--- src/rtl/sip_dot_acc_if.sv ---
// Beat and result bus of the SIP dot-product accumulator.
// Handshake: no ready either way; every rising edge with i_Valid=1 delivers a beat, and o_Valid is a one-cycle pulse the consumer must take in that cycle.
interface sip_dot_acc_if #(
  parameter int N_DOT         = 8,
  parameter int BITS_PARALLEL = 2,
  parameter int MAX_SHIFT     = 3,
  parameter int ACC_W         = 24
);
  localparam int SH_W = (MAX_SHIFT > 0) ? $clog2(MAX_SHIFT + 1) : 1;

  logic                             i_Valid;
  logic                             i_First;
  logic                             i_Last;
  logic [N_DOT*BITS_PARALLEL-1:0]   i_Act;
  logic [N_DOT*BITS_PARALLEL-1:0]   i_Weight;
  logic                             i_SignI;
  logic                             i_SignW;
  logic [SH_W-1:0]                  i_Shift;
  logic                             o_Valid;
  logic [ACC_W-1:0]                 o_Result;
  logic                             o_Overflow;
  logic                             o_Err;
  logic                             o_DbgAcc;

  modport master (
    output i_Valid, i_First, i_Last, i_Act, i_Weight, i_SignI, i_SignW, i_Shift,
    input  o_Valid, o_Result, o_Overflow, o_Err, o_DbgAcc
  );

  modport slave (
    input  i_Valid, i_First, i_Last, i_Act, i_Weight, i_SignI, i_SignW, i_Shift,
    output o_Valid, o_Result, o_Overflow, o_Err, o_DbgAcc
  );
endinterface

--- src/rtl/sip_dot_acc.sv ---
// Pipelined bit-parallel dot product: lane multiply, registered adder tree, shifted accumulation across beats.
// o_DbgAcc mirrors the FSM state (1 = accumulation open).
module sip_dot_acc #(
  parameter int N_DOT         = 8,
  parameter int BITS_PARALLEL = 2,
  parameter int MAX_SHIFT     = 3,
  parameter int ACC_W         = 24
) (
  input  logic         i_CLK,
  input  logic         i_RSTn,
  sip_dot_acc_if.slave bus
);
  localparam int MUL_W  = 2 * (BITS_PARALLEL + 1);
  localparam int SUM_W  = MUL_W + $clog2(N_DOT);
  localparam int SH_W   = (MAX_SHIFT > 0) ? $clog2(MAX_SHIFT + 1) : 1;
  localparam int TERM_W = ACC_W + SUM_W + BITS_PARALLEL * MAX_SHIFT;

  typedef enum logic {ST_IDLE = 1'b0, ST_ACC = 1'b1} state_t;

  logic signed [MUL_W-1:0] prod_d [N_DOT];

  for (genvar g = 0; g < N_DOT; g++) begin : g_lane
    logic [BITS_PARALLEL-1:0] a_sl;
    logic [BITS_PARALLEL-1:0] w_sl;
    logic signed [MUL_W-1:0]  a_x;
    logic signed [MUL_W-1:0]  w_x;
    assign a_sl = bus.i_Act[BITS_PARALLEL*g +: BITS_PARALLEL];
    assign w_sl = bus.i_Weight[BITS_PARALLEL*g +: BITS_PARALLEL];
    assign a_x  = {{(MUL_W-BITS_PARALLEL){bus.i_SignI & a_sl[BITS_PARALLEL-1]}}, a_sl};
    assign w_x  = {{(MUL_W-BITS_PARALLEL){bus.i_SignW & w_sl[BITS_PARALLEL-1]}}, w_sl};
    assign prod_d[g] = a_x * w_x;
  end

  logic            shift_bad;
  logic [SH_W-1:0] shift_cl;
  assign shift_bad = ({1'b0, bus.i_Shift} > (SH_W+1)'(MAX_SHIFT));
  assign shift_cl  = shift_bad ? SH_W'(MAX_SHIFT) : bus.i_Shift;

  logic                    p1_valid_q, p1_first_q, p1_last_q, p1_serr_q;
  logic [SH_W-1:0]         p1_shift_q;
  logic signed [MUL_W-1:0] p1_prod_q [N_DOT];

  always_ff @(posedge i_CLK or negedge i_RSTn) begin
    if (!i_RSTn) begin
      p1_valid_q <= 1'b0;
      p1_first_q <= 1'b0;
      p1_last_q  <= 1'b0;
      p1_serr_q  <= 1'b0;
      p1_shift_q <= '0;
      for (int i = 0; i < N_DOT; i++) p1_prod_q[i] <= '0;
    end else begin
      p1_valid_q <= bus.i_Valid;
      if (bus.i_Valid) begin
        p1_first_q <= bus.i_First;
        p1_last_q  <= bus.i_Last;
        p1_serr_q  <= shift_bad;
        p1_shift_q <= shift_cl;
        for (int i = 0; i < N_DOT; i++) p1_prod_q[i] <= prod_d[i];
      end
    end
  end

  logic [SUM_W-1:0] sum_d;
  always_comb begin
    sum_d = '0;
    for (int i = 0; i < N_DOT; i++) begin
      sum_d = sum_d + {{(SUM_W-MUL_W){p1_prod_q[i][MUL_W-1]}}, p1_prod_q[i]};
    end
  end

  logic             p2_valid_q, p2_first_q, p2_last_q, p2_serr_q;
  logic [SH_W-1:0]  p2_shift_q;
  logic [SUM_W-1:0] p2_sum_q;

  always_ff @(posedge i_CLK or negedge i_RSTn) begin
    if (!i_RSTn) begin
      p2_valid_q <= 1'b0;
      p2_first_q <= 1'b0;
      p2_last_q  <= 1'b0;
      p2_serr_q  <= 1'b0;
      p2_shift_q <= '0;
      p2_sum_q   <= '0;
    end else begin
      p2_valid_q <= p1_valid_q;
      if (p1_valid_q) begin
        p2_first_q <= p1_first_q;
        p2_last_q  <= p1_last_q;
        p2_serr_q  <= p1_serr_q;
        p2_shift_q <= p1_shift_q;
        p2_sum_q   <= sum_d;
      end
    end
  end

  // Term is built wide enough to be exact so a term alone that leaves the ACC_W range is caught.
  logic [TERM_W-1:0] term_w;
  logic [ACC_W-1:0]  term_acc;
  logic              term_ovf;
  logic [ACC_W:0]    acc_sum;
  logic              sum_ovf;
  state_t            state_q;
  logic [ACC_W-1:0]  acc_q;
  logic              ovf_q, emit_q, err_q;

  assign term_w   = {{(TERM_W-SUM_W){p2_sum_q[SUM_W-1]}}, p2_sum_q} << (BITS_PARALLEL * p2_shift_q);
  assign term_acc = term_w[ACC_W-1:0];
  assign term_ovf = ~((&term_w[TERM_W-1:ACC_W-1]) | ~(|term_w[TERM_W-1:ACC_W-1]));
  assign acc_sum  = {acc_q[ACC_W-1], acc_q} + {term_acc[ACC_W-1], term_acc};
  assign sum_ovf  = acc_sum[ACC_W] ^ acc_sum[ACC_W-1];

  always_ff @(posedge i_CLK or negedge i_RSTn) begin
    if (!i_RSTn) begin
      state_q <= ST_IDLE;
      acc_q   <= '0;
      ovf_q   <= 1'b0;
      emit_q  <= 1'b0;
      err_q   <= 1'b0;
    end else begin
      emit_q <= 1'b0;
      err_q  <= 1'b0;
      if (p2_valid_q) begin
        if (p2_first_q) begin
          // A First while open abandons the running sum and restarts from this beat.
          acc_q   <= term_acc;
          ovf_q   <= term_ovf;
          err_q   <= p2_serr_q | (state_q == ST_ACC);
          emit_q  <= p2_last_q;
          state_q <= p2_last_q ? ST_IDLE : ST_ACC;
        end else if (state_q == ST_ACC) begin
          acc_q  <= acc_sum[ACC_W-1:0];
          ovf_q  <= ovf_q | term_ovf | sum_ovf;
          err_q  <= p2_serr_q;
          emit_q <= p2_last_q;
          if (p2_last_q) state_q <= ST_IDLE;
        end else begin
          err_q <= 1'b1;
        end
      end
    end
  end

  logic             o_valid_q, o_err_q, o_ovf_q;
  logic [ACC_W-1:0] o_res_q;

  always_ff @(posedge i_CLK or negedge i_RSTn) begin
    if (!i_RSTn) begin
      o_valid_q <= 1'b0;
      o_err_q   <= 1'b0;
      o_ovf_q   <= 1'b0;
      o_res_q   <= '0;
    end else begin
      o_valid_q <= emit_q;
      o_err_q   <= err_q;
      if (emit_q) begin
        o_res_q <= acc_q;
        o_ovf_q <= ovf_q;
      end
    end
  end

  assign bus.o_Valid    = o_valid_q;
  assign bus.o_Result   = o_res_q;
  assign bus.o_Overflow = o_ovf_q;
  assign bus.o_Err      = o_err_q;
  assign bus.o_DbgAcc   = (state_q == ST_ACC);
endmodule

--- src/flat_wrapper.sv ---
// flat-port wrapper written by rule: the top's interface ports become plain ports
module sip_dot_acc_flat 
#(
  parameter int N_DOT         = 8,
  parameter int BITS_PARALLEL = 2,
  parameter int MAX_SHIFT     = 3,
  parameter int ACC_W         = 24
)
  (i_CLK, i_RSTn, bus_i_Valid, bus_i_First, bus_i_Last, bus_i_Act, bus_i_Weight, bus_i_SignI, bus_i_SignW, bus_i_Shift, bus_o_Valid, bus_o_Result, bus_o_Overflow, bus_o_Err, bus_o_DbgAcc);
  sip_dot_acc_if #(.N_DOT(N_DOT), .BITS_PARALLEL(BITS_PARALLEL), .MAX_SHIFT(MAX_SHIFT), .ACC_W(ACC_W)) bus_i ();
  input  logic i_CLK;
  input  logic i_RSTn;
  input wire logic [$bits(bus_i.i_Valid)-1:0] bus_i_Valid;
  input wire logic [$bits(bus_i.i_First)-1:0] bus_i_First;
  input wire logic [$bits(bus_i.i_Last)-1:0] bus_i_Last;
  input wire logic [$bits(bus_i.i_Act)-1:0] bus_i_Act;
  input wire logic [$bits(bus_i.i_Weight)-1:0] bus_i_Weight;
  input wire logic [$bits(bus_i.i_SignI)-1:0] bus_i_SignI;
  input wire logic [$bits(bus_i.i_SignW)-1:0] bus_i_SignW;
  input wire logic [$bits(bus_i.i_Shift)-1:0] bus_i_Shift;
  output wire logic [$bits(bus_i.o_Valid)-1:0] bus_o_Valid;
  output wire logic [$bits(bus_i.o_Result)-1:0] bus_o_Result;
  output wire logic [$bits(bus_i.o_Overflow)-1:0] bus_o_Overflow;
  output wire logic [$bits(bus_i.o_Err)-1:0] bus_o_Err;
  output wire logic [$bits(bus_i.o_DbgAcc)-1:0] bus_o_DbgAcc;
  assign bus_i.i_Valid = bus_i_Valid;
  assign bus_i.i_First = bus_i_First;
  assign bus_i.i_Last = bus_i_Last;
  assign bus_i.i_Act = bus_i_Act;
  assign bus_i.i_Weight = bus_i_Weight;
  assign bus_i.i_SignI = bus_i_SignI;
  assign bus_i.i_SignW = bus_i_SignW;
  assign bus_i.i_Shift = bus_i_Shift;
  assign bus_o_Valid = bus_i.o_Valid;
  assign bus_o_Result = bus_i.o_Result;
  assign bus_o_Overflow = bus_i.o_Overflow;
  assign bus_o_Err = bus_i.o_Err;
  assign bus_o_DbgAcc = bus_i.o_DbgAcc;
  sip_dot_acc #(.N_DOT(N_DOT), .BITS_PARALLEL(BITS_PARALLEL), .MAX_SHIFT(MAX_SHIFT), .ACC_W(ACC_W)) u_core (.i_CLK(i_CLK), .i_RSTn(i_RSTn), .bus(bus_i));
endmodule
--- config.mk ---
export PLATFORM = asap7
export DESIGN_NAME = sip_dot_acc_flat
export DESIGN_NICKNAME = d
export VERILOG_FILES = /design/src/rtl/sip_dot_acc_if.sv /design/src/rtl/sip_dot_acc.sv /design/src/flat_wrapper.sv
export SDC_FILE = /design/constraint.sdc
export NUM_CORES = 1
export LEC_CHECK = 0
export ABC_AREA = 0
export BUFFER_PORTS_ARGS = -buffer_cell BUFx2_ASAP7_75t_R
export CORE_MARGIN = 1
export CORE_UTILIZATION = 40
export CORNER = WC
export DETAILED_ROUTE_END_ITERATION = 8
export HOLD_SLACK_MARGIN = 6.0
export PLACE_DENSITY = 0.69
export SLEW_MARGIN = 20
export SYNTH_ARGS = -nofsm -noshare
export SYNTH_HDL_FRONTEND = slang
export SYNTH_SLANG_ARGS = --single-unit
--- constraint.sdc ---
# times in ps, capacitances in fF
create_clock -name i_CLK -period 2460 [get_ports i_CLK]
set_input_delay 492 -clock i_CLK [delete_from_list [all_inputs] [get_ports i_CLK]]
set_output_delay 492 -clock i_CLK [all_outputs]
set_load 2 [all_outputs]
--- asap7_excerpts/config.mk ---
# Some lines of asap7/config.mk
# A value set with ?= is a default, which the design's own settings replace.
export DONT_USE_CELLS          = *x1p*_ASAP7* *xp*_ASAP7*
export DONT_USE_CELLS          += SDF* ICG*
export MIN_ROUTING_LAYER       ?= M2
export MIN_CLK_ROUTING_LAYER   ?= M4
export MAX_ROUTING_LAYER       ?= M7
--- asap7_excerpts/tech.lef ---
# Some lines of asap7/lef/asap7_tech_1x_201209.lef
LAYER M1
  TYPE ROUTING ;
  DIRECTION VERTICAL ;
  PITCH 0.036 ;
  WIDTH 0.018 ;
END M1
LAYER M2
  TYPE ROUTING ;
  DIRECTION HORIZONTAL ;
  WIDTH 0.018 ;
  PITCH 0.045 0.036 ;
END M2
LAYER M3
  TYPE ROUTING ;
  DIRECTION VERTICAL ;
  PITCH 0.036 ;
  WIDTH 0.018 ;
END M3
LAYER M4
  TYPE ROUTING ;
  DIRECTION HORIZONTAL ;
  PITCH 0.048 ;
  WIDTH 0.024 ;
END M4
LAYER M5
  TYPE ROUTING ;
  DIRECTION VERTICAL ;
  PITCH 0.048 ;
  WIDTH 0.024 ;
END M5
LAYER M6
  TYPE ROUTING ;
  DIRECTION HORIZONTAL ;
  PITCH 0.064 ;
  WIDTH 0.032 ;
END M6
LAYER M7
  TYPE ROUTING ;
  DIRECTION VERTICAL ;
  PITCH 0.064 ;
  WIDTH 0.032 ;
  TYPE ROUTING ;
  DIRECTION VERTICAL ;
END M7
# Some lines of asap7/lef/asap7sc7p5t_28_R_1x_220121a.lef
SITE asap7sc7p5t
  CLASS CORE ;
  SIZE 0.054 BY 0.270 ;
END asap7sc7p5t
--- asap7_excerpts/setRC.tcl ---
# Some lines of asap7/setRC.tcl
# kohm/um and fF/um, for estimates until the routed wires are extracted.
set_layer_rc -layer M2 -resistance 4.62311E-02 -capacitance 1.84542E-01
set_layer_rc -layer M3 -resistance 3.63251E-02 -capacitance 1.53955E-01
set_layer_rc -layer M4 -resistance 2.03083E-02 -capacitance 1.89434E-01
set_layer_rc -layer M5 -resistance 1.93005E-02 -capacitance 1.71593E-01
set_layer_rc -layer M6 -resistance 1.18619E-02 -capacitance 1.76146E-01
set_layer_rc -layer M7 -resistance 1.25311E-02 -capacitance 1.47030E-01
set_wire_rc -signal -resistance 3.23151E-02 -capacitance 1.73323E-01
set_wire_rc -clock -resistance 5.13971E-02 -capacitance 1.44549E-01
--- asap7_excerpts/cells.lib ---
/* Parts of the Liberty data used for synthesis and timing (excerpt, values as in the source). It
   holds, for a selection of cell families, the type with the most total area after synthesis (run
   1). Some cells of the worst setup path after synthesis (run 1) are included. Some of that path's
   arcs have their delay table, in full. Of an arc's conditions, only those that set its delay on
   the path are kept. Units and nominal conditions, the same in each file, are given once.
   Everything else is left out. */
/* asap7/lib/NLDM/asap7sc7p5t_AO_RVT_SS_nldm_211120.lib.gz */
library (asap7sc7p5t_AO_RVT_SS_nldm_211120) {
  delay_model : table_lookup;
  capacitive_load_unit (1,ff);
  leakage_power_unit : "1pW";
  time_unit : "1ps";
  voltage_unit : "1V";
  input_threshold_pct_fall : 50;
  input_threshold_pct_rise : 50;
  nom_temperature : 100;
  nom_voltage : 0.63;
  output_threshold_pct_fall : 50;
  output_threshold_pct_rise : 50;
  slew_lower_threshold_pct_fall : 10;
  slew_lower_threshold_pct_rise : 10;
  slew_upper_threshold_pct_fall : 90;
  slew_upper_threshold_pct_rise : 90;
  operating_conditions (PVT_0P63V_100C) {
    process : 1;
    temperature : 100;
    voltage : 0.63;
  }
  cell (AO21x1_ASAP7_75t_R) {
    area : 0.08748;
    leakage_power () {
      value : 1595.57;
    }
    pin (Y) {
      direction : output;
      function : "(A1 * A2) + (B)";
    }
    pin (A1) {
      direction : input;
      capacitance : 0.514506;
    }
    pin (A2) {
      direction : input;
      capacitance : 0.528252;
    }
    pin (B) {
      direction : input;
      capacitance : 0.529141;
    }
  }
}
/* asap7/lib/NLDM/asap7sc7p5t_OA_RVT_SS_nldm_211120.lib.gz */
library (asap7sc7p5t_OA_RVT_SS_nldm_211120) {
  lu_table_template (delay_template_7x7_x1) {
    variable_1 : input_net_transition;
    variable_2 : total_output_net_capacitance;
  }
  cell (OAI21x1_ASAP7_75t_R) {
    area : 0.11664;
    pin (Y) {
      direction : output;
      function : "(!A1 * !A2) + (!B)";
      timing () {
        related_pin : "B";
        timing_sense : negative_unate;
        timing_type : combinational;
        when : "(!A1 * A2)";
        cell_rise (delay_template_7x7_x1) {
          index_1 ("5, 10, 20, 40, 80, 160, 320");
          index_2 ("0.72, 1.44, 2.88, 5.76, 11.52, 23.04, 46.08");
          values ( \
            "8.19309, 10.6471, 15.4318, 24.8415, 43.4322, 80.3532, 154.138", \
            "10.0021, 12.4443, 17.2734, 26.6699, 45.2691, 82.1106, 155.905", \
            "13.127, 16.0985, 20.9088, 30.3401, 48.9148, 85.7386, 159.617", \
            "17.3281, 21.4782, 27.9025, 37.7898, 56.5249, 93.3597, 166.807", \
            "22.5273, 28.4069, 37.5461, 51.2348, 71.7405, 108.416, 181.954", \
            "29.4795, 37.3772, 49.853, 68.9782, 97.3954, 139.059, 212.137", \
            "37.8437, 48.1842, 65.2948, 91.8773, 131.752, 189.849, 273.82" \
          );
        }
      }
    }
    pin (A1) {
      direction : input;
      capacitance : 1.02824;
    }
    pin (A2) {
      direction : input;
      capacitance : 0.874367;
    }
    pin (B) {
      direction : input;
      capacitance : 1.16756;
    }
  }
}
/* asap7/lib/NLDM/asap7sc7p5t_SEQ_RVT_SS_nldm_220123.lib */
library (asap7sc7p5t_SEQ_RVT_SS_nldm_220123) {
  cell (DFFASRHQNx1_ASAP7_75t_R) {
    area : 0.37908;
    leakage_power () {
      value : 4004.39;
    }
    pin (QN) {
      direction : output;
      function : "IQN";
    }
    pin (CLK) {
      direction : input;
      capacitance : 0.433982;
    }
    pin (D) {
      direction : input;
      capacitance : 0.527811;
    }
    pin (RESETN) {
      direction : input;
      capacitance : 0.704025;
    }
    pin (SETN) {
      direction : input;
      capacitance : 1.02641;
    }
    ff (IQN,IQNN) {
      clear : "!SETN";
      clocked_on : "CLK";
      next_state : "!D";
      preset : "!RESETN";
    }
  }
}
/* asap7/lib/NLDM/asap7sc7p5t_SIMPLE_RVT_SS_nldm_211120.lib.gz */
library (asap7sc7p5t_SIMPLE_RVT_SS_nldm_211120) {
  lu_table_template (delay_template_7x7_x1) {
    variable_1 : input_net_transition;
    variable_2 : total_output_net_capacitance;
  }
  cell (FAx1_ASAP7_75t_R) {
    area : 0.20412;
    leakage_power () {
      value : 2874.07;
    }
    pin (CON) {
      direction : output;
      function : "(!A * !B) + (!A * !CI) + (!B * !CI)";
    }
    pin (SN) {
      direction : output;
      function : "(A * B * !CI) + (A * !B * CI) + (!A * B * CI) + (!A * !B * !CI)";
    }
    pin (A) {
      direction : input;
      capacitance : 1.68142;
    }
    pin (B) {
      direction : input;
      capacitance : 1.83977;
    }
    pin (CI) {
      direction : input;
      capacitance : 1.3961;
    }
  }
  cell (MAJx2_ASAP7_75t_R) {
    area : 0.13122;
    pin (Y) {
      direction : output;
      function : "(A * B) + (A * C) + (B * C)";
      timing () {
        related_pin : "B";
        timing_sense : positive_unate;
        timing_type : combinational;
        when : "(!A * C)";
        cell_rise (delay_template_7x7_x1) {
          index_1 ("5, 10, 20, 40, 80, 160, 320");
          index_2 ("1.44, 2.88, 5.76, 11.52, 23.04, 46.08, 92.16");
          values ( \
            "35.4575, 41.3194, 51.6159, 70.7213, 107.986, 182.004, 329.648", \
            "36.7761, 42.6942, 52.9901, 72.0955, 109.361, 183.382, 331.027", \
            "39.8063, 45.7179, 55.9984, 75.1093, 112.391, 186.415, 334.064", \
            "46.5343, 52.3954, 62.5847, 81.7959, 119.081, 193.056, 340.649", \
            "57.6061, 63.5712, 73.9143, 93.0717, 130.4, 204.426, 352.109", \
            "72.8241, 79.0441, 89.507, 108.729, 146.365, 220.349, 368.131", \
            "94.1931, 100.932, 111.752, 131.016, 168.447, 242.85, 390.773" \
          );
        }
      }
    }
    pin (A) {
      direction : input;
      capacitance : 0.55588;
    }
    pin (B) {
      direction : input;
      capacitance : 1.04623;
    }
    pin (C) {
      direction : input;
      capacitance : 0.882621;
    }
  }
  cell (NAND2x1_ASAP7_75t_R) {
    area : 0.08748;
    leakage_power () {
      value : 1019.9;
    }
    pin (Y) {
      direction : output;
      function : "(!A) + (!B)";
    }
    pin (A) {
      direction : input;
      capacitance : 0.924899;
    }
    pin (B) {
      direction : input;
      capacitance : 0.924444;
    }
  }
  cell (OR3x1_ASAP7_75t_R) {
    area : 0.08748;
    pin (Y) {
      direction : output;
      function : "(A) + (B) + (C)";
      timing () {
        related_pin : "B";
        timing_sense : positive_unate;
        timing_type : combinational;
        cell_fall (delay_template_7x7_x1) {
          index_1 ("5, 10, 20, 40, 80, 160, 320");
          index_2 ("0.72, 1.44, 2.88, 5.76, 11.52, 23.04, 46.08");
          values ( \
            "42.4077, 47.9222, 56.9502, 72.4398, 101.04, 156.972, 268.35", \
            "43.5176, 49.032, 58.0555, 73.559, 102.169, 158.074, 269.471", \
            "45.6194, 51.1394, 60.1678, 75.676, 104.29, 160.214, 271.598", \
            "49.9718, 55.5064, 64.4964, 80.0209, 108.62, 164.55, 275.939", \
            "57.4705, 63.2275, 72.5394, 88.192, 116.881, 172.776, 284.184", \
            "68.266, 74.3146, 83.9435, 100.062, 129.31, 185.488, 296.961", \
            "84.5039, 91.0734, 101.278, 117.925, 147.395, 203.894, 316.015" \
          );
        }
      }
    }
    pin (A) {
      direction : input;
      capacitance : 0.549179;
    }
    pin (B) {
      direction : input;
      capacitance : 0.510903;
    }
    pin (C) {
      direction : input;
      capacitance : 0.511424;
    }
  }
}
# Cells and area after synthesis (run 1), for the excerpt's cell types
# synth_cells_by_type
cell_type,count,total_area_um2
DFFASRHQNx1,114,43.215
AO21x1,116,10.148
FAx1,45,9.185
NAND2x1,86,7.523
OAI21x1,25,2.916
MAJx2,20,2.624
OR3x1,28,2.449
types not in the excerpt (39),643,60.172
all cells,1077,138.233

# Cell delays on the worst setup path before layout (run 1)
# No wires, ideal clock.
# synth_path_start
kind,register to register
launch_clock_arrival_ps,0.0
# synth_path_arcs
cell_type,arc,edges,input_transition_ps,fanout,load_fF,cell_delay_ps,t_out_ps
DFFASRHQNx1,CLK -> QN,rise -> rise,0.0,1,1.12,78.1,78.1
BUFx6f,A -> Y,rise -> rise,36.4,9,7.56,37.3,115.4
BUFx3,A -> Y,rise -> rise,24.6,10,6.85,41.5,156.9
NAND2x1,B -> Y,rise -> fall,38.5,4,2.39,27.4,184.3
OR2x2,B -> Y,fall -> fall,32.2,1,0.51,39.2,223.6
BUFx2,A -> Y,fall -> fall,13.2,2,2.32,33.3,256.9
FAx1,B -> CON,fall -> rise,19.2,2,2.43,57.6,314.5
MAJx2,B -> Y,rise -> rise,104.6,1,1.04,60.6,375.1
MAJx2,B -> Y,rise -> rise,19.6,3,2.07,42.3,417.4
INVx1,A -> Y,rise -> fall,24.3,1,1.40,18.4,435.8
FAx1,CI -> CON,fall -> rise,19.7,5,3.62,69.6,505.3
AO31x2,B -> Y,rise -> rise,134.2,1,0.87,67.5,572.8
OAI21x1,A2 -> Y,rise -> fall,22.5,2,1.54,19.2,592.1
AO21x1,A1 -> Y,fall -> fall,33.2,2,1.46,42.7,634.7
AO31x2,A1 -> Y,fall -> fall,23.1,4,2.89,36.2,670.9
OA211x2,A1 -> Y,fall -> fall,21.3,3,1.53,52.9,723.8
OR3x1,B -> Y,fall -> fall,25.0,3,2.23,57.2,781.0
AO32x1,B1 -> Y,fall -> fall,33.9,4,2.03,59.4,840.4
OR4x1,D -> Y,fall -> fall,31.2,1,0.53,59.8,900.2
AO21x1,A2 -> Y,fall -> fall,21.5,1,1.17,36.0,936.2
OAI21x1,B -> Y,fall -> rise,20.0,1,1.39,15.9,952.1
FAx1,CI -> SN,rise -> fall,38.5,2,1.77,97.6,1049.8
XOR2x2,A -> Y,fall -> fall,71.8,1,0.87,57.3,1107.0
OAI21x1,A2 -> Y,fall -> rise,17.4,1,0.53,17.0,1124.1
OA21x2,B -> Y,rise -> rise,28.7,1,0.53,33.7,1157.8
# synth_capture
t_arrival_ps,1157.8
t_required_ps,2425.5
setup_slack_ps,1267.7

==> results of run 1 <==
## report_power, final
| part | internal (mW) | total, mW | switching [mW] | leakage (nW) |
|---|---|---|---|---|
| combinational | 0.124 | 0.234 | 0.109 | 946 |
| sequential | 0.0601 | 0.0760 | 0.0156 | 275 |
| clock | 0.0260 | 0.0490 | 0.0230 | 99.6 |
## flip-flops by register name (all words and copies together), names as in the netlist, 2 cells and up
signal and cells:
u_core.p1_prod_q 40, u_core.acc_q 24, u_core.bus.o_Result 24, u_core.p2_sum_q 9, u_core.p1_shift_q 2, u_core.p2_shift_q 2
## placed cells by master (no fill, tap or decap), drive strengths merged, types with 8 or more instances in the layout
cell / n
INV: 177
AO21: 119
DFFASRHQN: 114
TIEHI: 114
BUF: 98
NAND2: 86
OA21: 66
FA: 45
NOR2: 43
AND3: 33
AND2: 33
AND4: 30
XNOR2: 30
OR3: 28
OAI21: 25
AO32: 23
AO22: 22
OA211: 21
MAJ: 20
XOR2: 18
AOI21: 17
OR2: 14
AO211: 8
## per-layer routing
layer | up-vias | global-route usage, %
M1 | 3709 | -
M2 | 5392 | 17.0
M3 | 419 | 13.9
M4 | 38 | 1.90
M5 | 0 | 1.34
M6 | 0 | 0
M7 | - | 0
## logic make-up after synthesis
logic type / Yosys count / synth area share, %
buffers and inverters: 240 / 9.65
adders and majority gates: 65 / 8.54
DFF: 114 / 31.3
xor gates and xnor gates: 48 / 5.60
AOI/OAI and AO/OA: 328 / 26.4
other: 1 / 0.0316
and+or+nand+nor: 281 / 18.5
## critical path, delay by kind of cell, from the launching register on
| kind | cells | cell delay, ps |
|---|---|---|
| AOI/OAI and AO/OA | 10 | 420 |
| adders and majority gates | 5 | 349 |
| and+or+nand+nor | 4 | 240 |
| DFF | 1 | 177 |
| xor gates and xnor gates | 1 | 64 |
| buffers and inverters | 1 | 20 |
## worst paths after layout
check	to	depth (start not counted)
worst max register to register	u_core.ovf_q$_DFFE_PN0P_	21
worst min register to register	u_core.bus.o_Err$_DFF_PN0_	1
worst min-delay path	u_core.bus.o_Err$_DFF_PN0_	1
worst max-delay path	u_core.ovf_q$_DFFE_PN0P_	21
max in group asynchronous	u_core.p1_prod_q[46]$_DFFE_PN0P_	2
min in group asynchronous	u_core.bus.o_Result[3]$_DFFE_PN0P_	1
## cell type report
class / instances / area [µm²]
clock buffers: 17 / 3.37
repair buffers: 81 / 6.20
inverters: 167 / 7.36
clock inverters: 15 / 2.76
multi-input cells: 722 / 81.6
fillers: 1769 / 187
tie cells: 114 / 4.99
flip-flops and latches: 114 / 43.2
well taps: 136 / 3.97
==> run summary, run 1 <==
Run status -> finished, final reports clean
Htree depth -> 4
Crit path from -> u_core.p2_shift_q[0]$_DFFE_PN0P_
Remaining antenna violation count -> 0
Layout cell share with drive strength beyond 1 -> 27.6%
Crit path kind -> reg -> reg
Slew at the pin closest to its max-slew limit -> 213 ps
Synth top cells by count -> INVx1, AO21x1, DFFASRHQNx1, NAND2x1, OA21x2
Critical path's largest stage delay -> 177 ps
GP Congestion -> 0.550
Area growth, synth to finish -> 11.0%
Global-route wire length before repair -> 4.03 mm
Util after Layout -> 45.1%
Crit Path Max Fanout -> 17
Drt initial violations -> 246
Cell taking the most area after synthesis -> DFFASRHQNx1
Flops & latches, synth -> 114
Max Clock Skew -> 8.94 ps
Diode count -> 0
Total placed instance area -> 147 µm²
Die Height -> 20.6 µm
CTS tree -> built
Synth Warn # -> 1
CP Cell Sequence -> NAND2x1 -> OR3x1 -> FAx1 -> MAJx2 -> MAJx2 -> INVx1 -> FAx1 -> AO31x2 -> OAI21x1 -> AO21x1 -> AO31x2 -> OA211x2 -> OR3x1 -> AO32x1 -> OR4x1 -> AO21x1 -> OAI21x1 -> FAx1 -> XOR2x2 -> OAI21x1 -> OA21x2
Max Freq -> 0.767 GHz
DR pass1 iterations -> 4
DP Worst Slack -> 1160 ps
Seq/Total Area, Yosys -> 31.3%
CTS sink cnt -> 114
WP data required -> 2554 ps
CP startpoint kind -> register
HP Start -> u_core.err_q$_DFF_PN0_
Cell count after placement -> 1332
Final setup vio count -> 0
Max-cap violations -> 0
Post-route setup slack -> 1156 ps
Syn avg cell area -> 0.128 µm²
Synth top area cells -> DFFASRHQNx1, AO21x1, FAx1, NAND2x1, INVx1
Unrepaired setup endpoints after global routing -> no
Min-Delay Path Class -> reg -> reg
Largest net degree at the start of global routing -> 66
Post-Syn Area -> 138 µm²
Dpl hpwl -> 1.79 mm
Setup_tns -> 0 ps
DR top layer -> M5
Number of buffers created by CTS -> 17
Number of port buffers -> 68
IR drop worst, VDD -> 1.55 mV
Critical path arrival -> 1398 ps
Post-synthesis cell type count -> 46
R2r setup slk -> 1156 ps
Final slew viol count -> 0
M4 wire length -> 177 µm
Die span in x -> 20.6 µm
Slowest cell on the critical path -> DFFASRHQNx1
Yosys top cell area share -> 31.3%
Wire length on M2 -> 1.00 mm
Vias per cell -> 7.00
Final Hold Viols -> 0
Period utilization -> 53.0%
Most numerous cell in the Yosys netlist -> INVx1
Clk buf depth -> 2
Detailed Route WL -> 2.45 mm
CTS resizes -> 0
Power Total -> 0.359 mW
CP endpoint kind -> register
Root buf cell -> BUFx4
GRT overflow -> 0
Post CTS Setup Buffer Count -> 0
Clock slew at the register clock pins of the worst setup and hold paths -> 25 ps
Starting Density -> 40.6%
Final #Nets -> 1303
DRC -> 0
Core Region -> 340 µm²
Fin area -> 153 µm²
WHS -> 58.7 ps
Final Non-Filler Cells -> 1366
Clock latency at the later pin of the worst-skew pair -> 126 ps
Vias in the first global route -> 8579
Pleak -> 1320 nW
Tmin final -> 1304 ps
Slew headroom -> 33.4%
M3 wire len -> 1.23 mm
PwrDens -> 2340 nW/µm²
Worst R2R Start -> u_core.p2_shift_q[0]$_DFFE_PN0P_
Mapped Cells -> 1077
IO Pins -> 69
WL/cell -> 1.79 µm
CTS Hold Buffers Added -> 0
Die area -> 424 µm²
Global-route usage over all layers -> 7.01%
Post-synth top flop -> DFFASRHQNx1
Vias -> 9558
Std cell rows -> 68
Async SR Flop Fraction -> 100%
Note: power is estimated with default switching activity, not from simulation.
==> inputs of run 2 (changes only) <==
ABC_AREA = 1   (was 0)
clock period = 1330 ps   (was 2460 ps; I/O delays follow)
==> run summary, run 2 <==
Drt initial violations -> 171
Logic pwr share -> 67.3%
Clk network pwr share -> 13.3%
Starting Density -> 40.6%
Min-Delay Path Class -> reg -> reg
Max FFs per register -> 40
Period utilization -> 85.1%
Tmin final -> 1132 ps
Compound-gate portion of the synthesized area -> 22.8%
Root buf cell -> BUFx4
Crit path from -> u_core.p1_prod_q[42]$_DFFE_PN0P_
Total placed instance area -> 145 µm²
CP Cell Sequence -> NOR2x1 -> FAx1 -> INVx1 -> FAx1 -> FAx1 -> FAx1 -> XOR2x2 -> AND3x1 -> FAx1 -> FAx1 -> AND3x1 -> OAI21x1 -> OR3x1 -> NAND2x1 -> XNOR2x2 -> XNOR2x2 -> AO21x1
Post-synthesis cell type count -> 41
Die span in x -> 20.3 µm
WP data required -> 1416 ps
Critical path's largest stage delay -> 119 ps
CTS sink cnt -> 114
Most frequent cells in the layout -> INVx1, AO21x1, NOR2x1, DFFASRHQNx1, TIEHIx1
Sw power -> 0.305 mW
Layout cell share with drive strength beyond 1 -> 22.8%
DRC -> 0
Vias -> 8843
Post-synthesis simple-gate area fraction -> 20.8%
Post-Syn Area -> 134 µm²
CTS tree -> built
Most common cell after layout, fill and taps aside -> INVx1
Critical path arrival -> 1218 ps
Synth top cells by count -> INVx1, AO21x1, DFFASRHQNx1, NOR2x1, NAND2x1
Diode count -> 0
Max-cap violations -> 0
Worst reg2reg path endpoint -> u_core.p2_sum_q[8]$_DFFE_PN0P_
Vias per cell -> 6.47
Htree depth -> 4
Synth Warn # -> 1
Cell taking the most area after synthesis -> DFFASRHQNx1
Final slew viol count -> 0
Mapped Cells -> 1048
Crit path kind -> reg -> reg
Post-synthesis xor/xnor area fraction -> 8.03%
Remaining antenna violation count -> 0
Synth top area cells -> DFFASRHQNx1, AO21x1, NOR2x1, FAx1, XOR2x2
Crit Path Max Fanout -> 3
Max Freq -> 0.884 GHz
Seq/Total Area, Yosys -> 32.2%
WL/cell -> 1.64 µm
Flops & latches, synth -> 114
Slew headroom -> 26.1%
Sw Ratio -> 43.7%
CTS resizes -> 0
IO Pins -> 69
Largest net degree at the start of global routing -> 63
M3 wire len -> 1.09 mm
Final #Nets -> 1305
Async SR Flop Fraction -> 100%
Most common cell on crit path -> FAx1
Number of port buffers -> 68
Clk buf depth -> 2
IR drop worst, VDD -> 2.76 mV
CP endpoint kind -> register
Pint -> 0.392 mW
Syn avg cell area -> 0.128 µm²
Slew at the pin closest to its max-slew limit -> 237 ps
Slowest cell on the critical path -> FAx1
Setup_tns -> 0 ps
Post CTS Setup Buffer Count -> 0
Clock slew at the register clock pins of the worst setup and hold paths -> 22 ps
Vias in the first global route -> 8292
Final Non-Filler Cells -> 1366
Clock latency at the later pin of the worst-skew pair -> 123 ps
Max Clock Skew -> 9.80 ps
Worst R2R Start -> u_core.p1_prod_q[42]$_DFFE_PN0P_
Largest family of logic cells by synthesized area -> compound AO/OA/AOI/OAI gates
GRT overflow -> 0
Die Height -> 20.3 µm
Core Region -> 330 µm²
Detailed Route WL -> 2.24 mm
Final setup vio count -> 0
Global-route usage over all layers -> 6.90%
CTS Hold Buffers Added -> 0
Run status -> finished, final reports clean
Final Hold Viols -> 0
Cell count after placement -> 1334
PwrDens -> 4630 nW/µm²
Yosys top cell area share -> 32.2%
Area growth, synth to finish -> 12.4%
Fin area -> 151 µm²
Most flops, register -> u_core.p1_prod_q
DR pass1 iterations -> 4
GP Congestion -> 0.546
Most numerous cell in the Yosys netlist -> INVx1
Dpl hpwl -> 1.77 mm
CP startpoint kind -> register
Std cell rows -> 67
WHS -> 69.2 ps
Adder-cell share of the synthesized area -> 7.14%
Setup crit end -> u_core.p2_sum_q[8]$_DFFE_PN0P_
Number of buffers created by CTS -> 17
Post-synth top flop -> DFFASRHQNx1
R2r setup slk -> 198 ps
M4 wire length -> 200 µm
Pleak -> 1330 nW
Unrepaired setup endpoints after global routing -> no
FF-to-FF path depth -> 17
Die area -> 412 µm²
Wire length on M2 -> 920 µm
Global-route wire length before repair -> 3.81 mm
Sequential share of power -> 19.3%
[run 2: changes by cell type after synthesis, sizes merged, moves of 21 or more]
cell	change
OA211	-21
AOI21	+29
OA21	-39
XOR2	+38
BUF	-32
NOR2	+73
AND4	-29
[run 2: kinds of logic after synthesis]
| group | Yosys count |
|---|---|
| buf+inv | 227 |
| other cells | 1 |
| simple gates | 305 |
| compound gates | 286 |
| fa+ha+maj | 48 |
| xor+xnor | 67 |
| flops | 114 |
[run 2: final cells by class]
| type | instances | area, µm² |
|---|---|---|
| sequential | 114 | 43.2 |
| tap | 134 | 3.91 |
| multi-input combinational | 706 | 78.7 |
| clock buffer | 21 | 4.13 |
| inverter | 186 | 8.34 |
| tie | 114 | 4.99 |
| timing repair buffer | 80 | 6.07 |
| clock inverter | 11 | 1.34 |
| fill | 1631 | 179 |
[run 2: per-stage QoR]
| step | worst slack, ps | power [mW] | utilization [%] |
|---|---|---|---|
| 6_report | 198 | 0.698 | 45.7 |
| 5_1_grt | 141 | 0.733 | 45.7 |
| 4_1_cts | 197 | 0.702 | 45.7 |
| 3_5_place_dp | 204 | 0.608 | 44.0 |
| 3_3_place_gp | 219 | 0.603 | 43.9 |
| 2_1_floorplan | 251 | 0.563 | - |
[run 2: worst max-delay path: cells and delay by family, from the launching register on]
family          cells  cell delay, ps
compound gates      2              52
xor+xnor            3             173
fa+ha+maj           6             513
buf+inv             1              29
flops               1             112
simple gates        5             216
[run 2: worst min path at each step]
stage	from	to	slack [ps]	depth (start not counted)
final	u_core.err_q$_DFF_PN0_	u_core.bus.o_Err$_DFF_PN0_	69	1
after global routing	u_core.err_q$_DFF_PN0_	u_core.bus.o_Err$_DFF_PN0_	72	1
after CTS	u_core.err_q$_DFF_PN0_	u_core.bus.o_Err$_DFF_PN0_	71	1
after detailed placement	u_core.err_q$_DFF_PN0_	u_core.bus.o_Err$_DFF_PN0_	71	1
after global placement	u_core.err_q$_DFF_PN0_	u_core.bus.o_Err$_DFF_PN0_	68	1
after floorplan	u_core.err_q$_DFF_PN0_	u_core.bus.o_Err$_DFF_PN0_	67	1
[run 2: routing by layer]
metal  global-route usage, %  share of wire [%]  up-vias
M7                         0                  0        -
M6                         0                  0        0
M5                      1.26                1.3        0
M4                      1.92                8.9       23
M3                      13.5                 49      375
M2                      17.0                 41     4969
M1                         -                  -     3476
[run 2: power by group through the flow]
stage                     clock network (mW)  registers, mW  logic (mW)
after CTS                             0.0938          0.135       0.473
after global routing                  0.0973          0.137       0.498
final                                 0.0930          0.135       0.470
after floorplan                            0          0.131       0.432
after global placement                     0          0.136       0.466
after detailed placement                   0          0.137       0.472
==> inputs of run 3 (changes only) <==
REMOVE_ABC_BUFFERS = 1   (was default)
==> run summary, run 3 (synthesized netlist as in run 2, its figures left out) <==
Global-route wire length before repair -> 3.95 mm
Clk buf depth -> 2
Std cell rows -> 67
Worst R2R Start -> u_core.p1_prod_q[42]$_DFFE_PN0P_
Grt M2 use -> 16.5%
CP startpoint kind -> register
FF-to-FF path depth -> 17
FILL cells -> 1684
Most flops, register -> u_core.p1_prod_q
Fin area -> 151 µm²
Max Clock Skew -> 9.51 ps
Unrepaired setup endpoints after global routing -> no
Worst hold stages -> 1
Die area -> 412 µm²
Final #Nets -> 1304
Starting Density -> 40.6%
CTS tree -> built
Crit Path Max Fanout -> 3
GR Layer Usage M4 -> 1.99%
Core Region -> 330 µm²
Detailed Route WL -> 2.35 mm
Register area -> 43.2 µm²
Final Hold Viols -> 0
Total placed instance area -> 145 µm²
Slew at the pin closest to its max-slew limit -> 232 ps
Vias in the first global route -> 8504
DRC -> 0
HP Start -> u_core.err_q$_DFF_PN0_
Most frequent cells in the layout -> INVx1, AO21x1, NOR2x1, DFFASRHQNx1, TIEHIx1
Slowest cell on the critical path -> FAx1
Period utilization -> 84.7%
Die span in x -> 20.3 µm
Worst reg2reg path endpoint -> u_core.p2_sum_q[8]$_DFFE_PN0P_
Post CTS Setup Buffer Count -> 0
Drt initial violations -> 198
Layout cell share with drive strength beyond 1 -> 22.7%
Pleak -> 1330 nW
Hold EP -> u_core.bus.o_Err$_DFF_PN0_
Max Freq -> 0.888 GHz
M3 usage -> 15.3%
Critical path's largest stage delay -> 117 ps
GRT overflow -> 0
CP Cell Sequence -> NOR2x1 -> FAx1 -> INVx1 -> FAx1 -> FAx1 -> FAx1 -> XOR2x2 -> AND3x1 -> FAx1 -> FAx1 -> AND3x1 -> OAI21x1 -> OR3x1 -> NAND2x1 -> XNOR2x2 -> XNOR2x2 -> AO21x1
Largest net degree at the start of global routing -> 69
Final slew viol count -> 0
Final setup vio count -> 0
Tmin final -> 1127 ps
Vias -> 8906
Util after Layout -> 45.6%
Max-cap violations -> 0
Number of port buffers -> 68
Die Height -> 20.3 µm
Number of buffers created by CTS -> 17
Diode count -> 0
Global-route usage over all layers -> 7.24%
Most common cell on crit path -> FAx1
Run status -> finished, final reports clean
Root buf cell -> BUFx4
Vias per cell -> 6.52
CTS sink cnt -> 114
Slew headroom -> 27.4%
CTS resizes -> 0
Min-Delay Path Class -> reg -> reg
Multi-input logic area -> 78.7 µm²
Busiest grt layer -> M2
PwrDens -> 4670 nW/µm²
IR drop worst, VDD -> 2.44 mV
Area growth, synth to finish -> 12.3%
Setup_tns -> 0 ps
R2r setup slk -> 203 ps
Dpl hpwl -> 1.83 mm
WP data required -> 1427 ps
Critical path arrival -> 1224 ps
CP endpoint kind -> register
Max FFs per register -> 40
GP Congestion -> 0.575
Htree depth -> 4
Remaining antenna violation count -> 0
Clock latency at the later pin of the worst-skew pair -> 124 ps
IO Pins -> 69
Crit path kind -> reg -> reg
Clock slew at the register clock pins of the worst setup and hold paths -> 25 ps
CTS Hold Buffers Added -> 0
DR pass1 iterations -> 3
WL/cell -> 1.72 µm
Most common cell after layout, fill and taps aside -> INVx1
-- run 3: worst max-delay path, delay by kind of cell (launching register included) --
family | cells | cell delay (ps)
buffers and inverters | 1 | 33
AO/OA/AOI/OAI | 2 | 53
flip-flops | 1 | 113
XOR/XNOR | 3 | 173
adder cells (fa/ha/maj) | 6 | 510
AND/OR/NAND/NOR | 5 | 215
-- run 3: worst max path at each step --
stage	startpoint	end	slack [ps]
after floorplan	u_core.p1_prod_q[42]$_DFFE_PN0P_	u_core.p2_sum_q[8]$_DFFE_PN0P_	250
after global placement	u_core.p1_prod_q[42]$_DFFE_PN0P_	u_core.p2_sum_q[8]$_DFFE_PN0P_	219
after detailed placement	u_core.p1_prod_q[42]$_DFFE_PN0P_	u_core.p2_sum_q[8]$_DFFE_PN0P_	201
after CTS	u_core.p1_prod_q[42]$_DFFE_PN0P_	u_core.p2_sum_q[8]$_DFFE_PN0P_	198
after global routing	u_core.p1_prod_q[42]$_DFFE_PN0P_	u_core.p2_sum_q[8]$_DFFE_PN0P_	146
final	u_core.p1_prod_q[42]$_DFFE_PN0P_	u_core.p2_sum_q[8]$_DFFE_PN0P_	203
-- run 3: area by class of cell --
type	instances	share of cell area, %
sequential	114	28.7
clock buffer	20	2.64
tie	114	3.31
clock inverter	12	0.911
multi-input combinational	706	52.3
tap	134	2.60
inverter	186	5.54
timing repair buffer	79	3.96
-- run 3: stage by stage --
step	instances	power (mW)	hold WS (ps)	setup slack (ps)
6_report	1365	0.703	79.7	203
5_1_grt	1365	0.738	80.1	146
4_1_cts	1365	0.707	73.4	198
3_5_place_dp	1333	0.613	79.7	201
3_3_place_gp	1331	0.607	77.4	219
2_1_floorplan	1120	0.559	67.2	250
-- run 3: report_power, final --
| group | switching, mW | total (mW) | internal (mW) |
|---|---|---|---|
| Sequential | 0.0250 | 0.135 | 0.109 |
| Clock | 0.0390 | 0.0920 | 0.0529 |
| Combinational | 0.247 | 0.476 | 0.228 |
-- run 3: layer usage --
metal / routed length [µm] / vias to the layer above
M7: 0 / -
M6: 0 / 0
M5: 44 / 0
M4: 166 / 44
M3: 1220 / 343
M2: 921 / 5043
M1: - / 3476
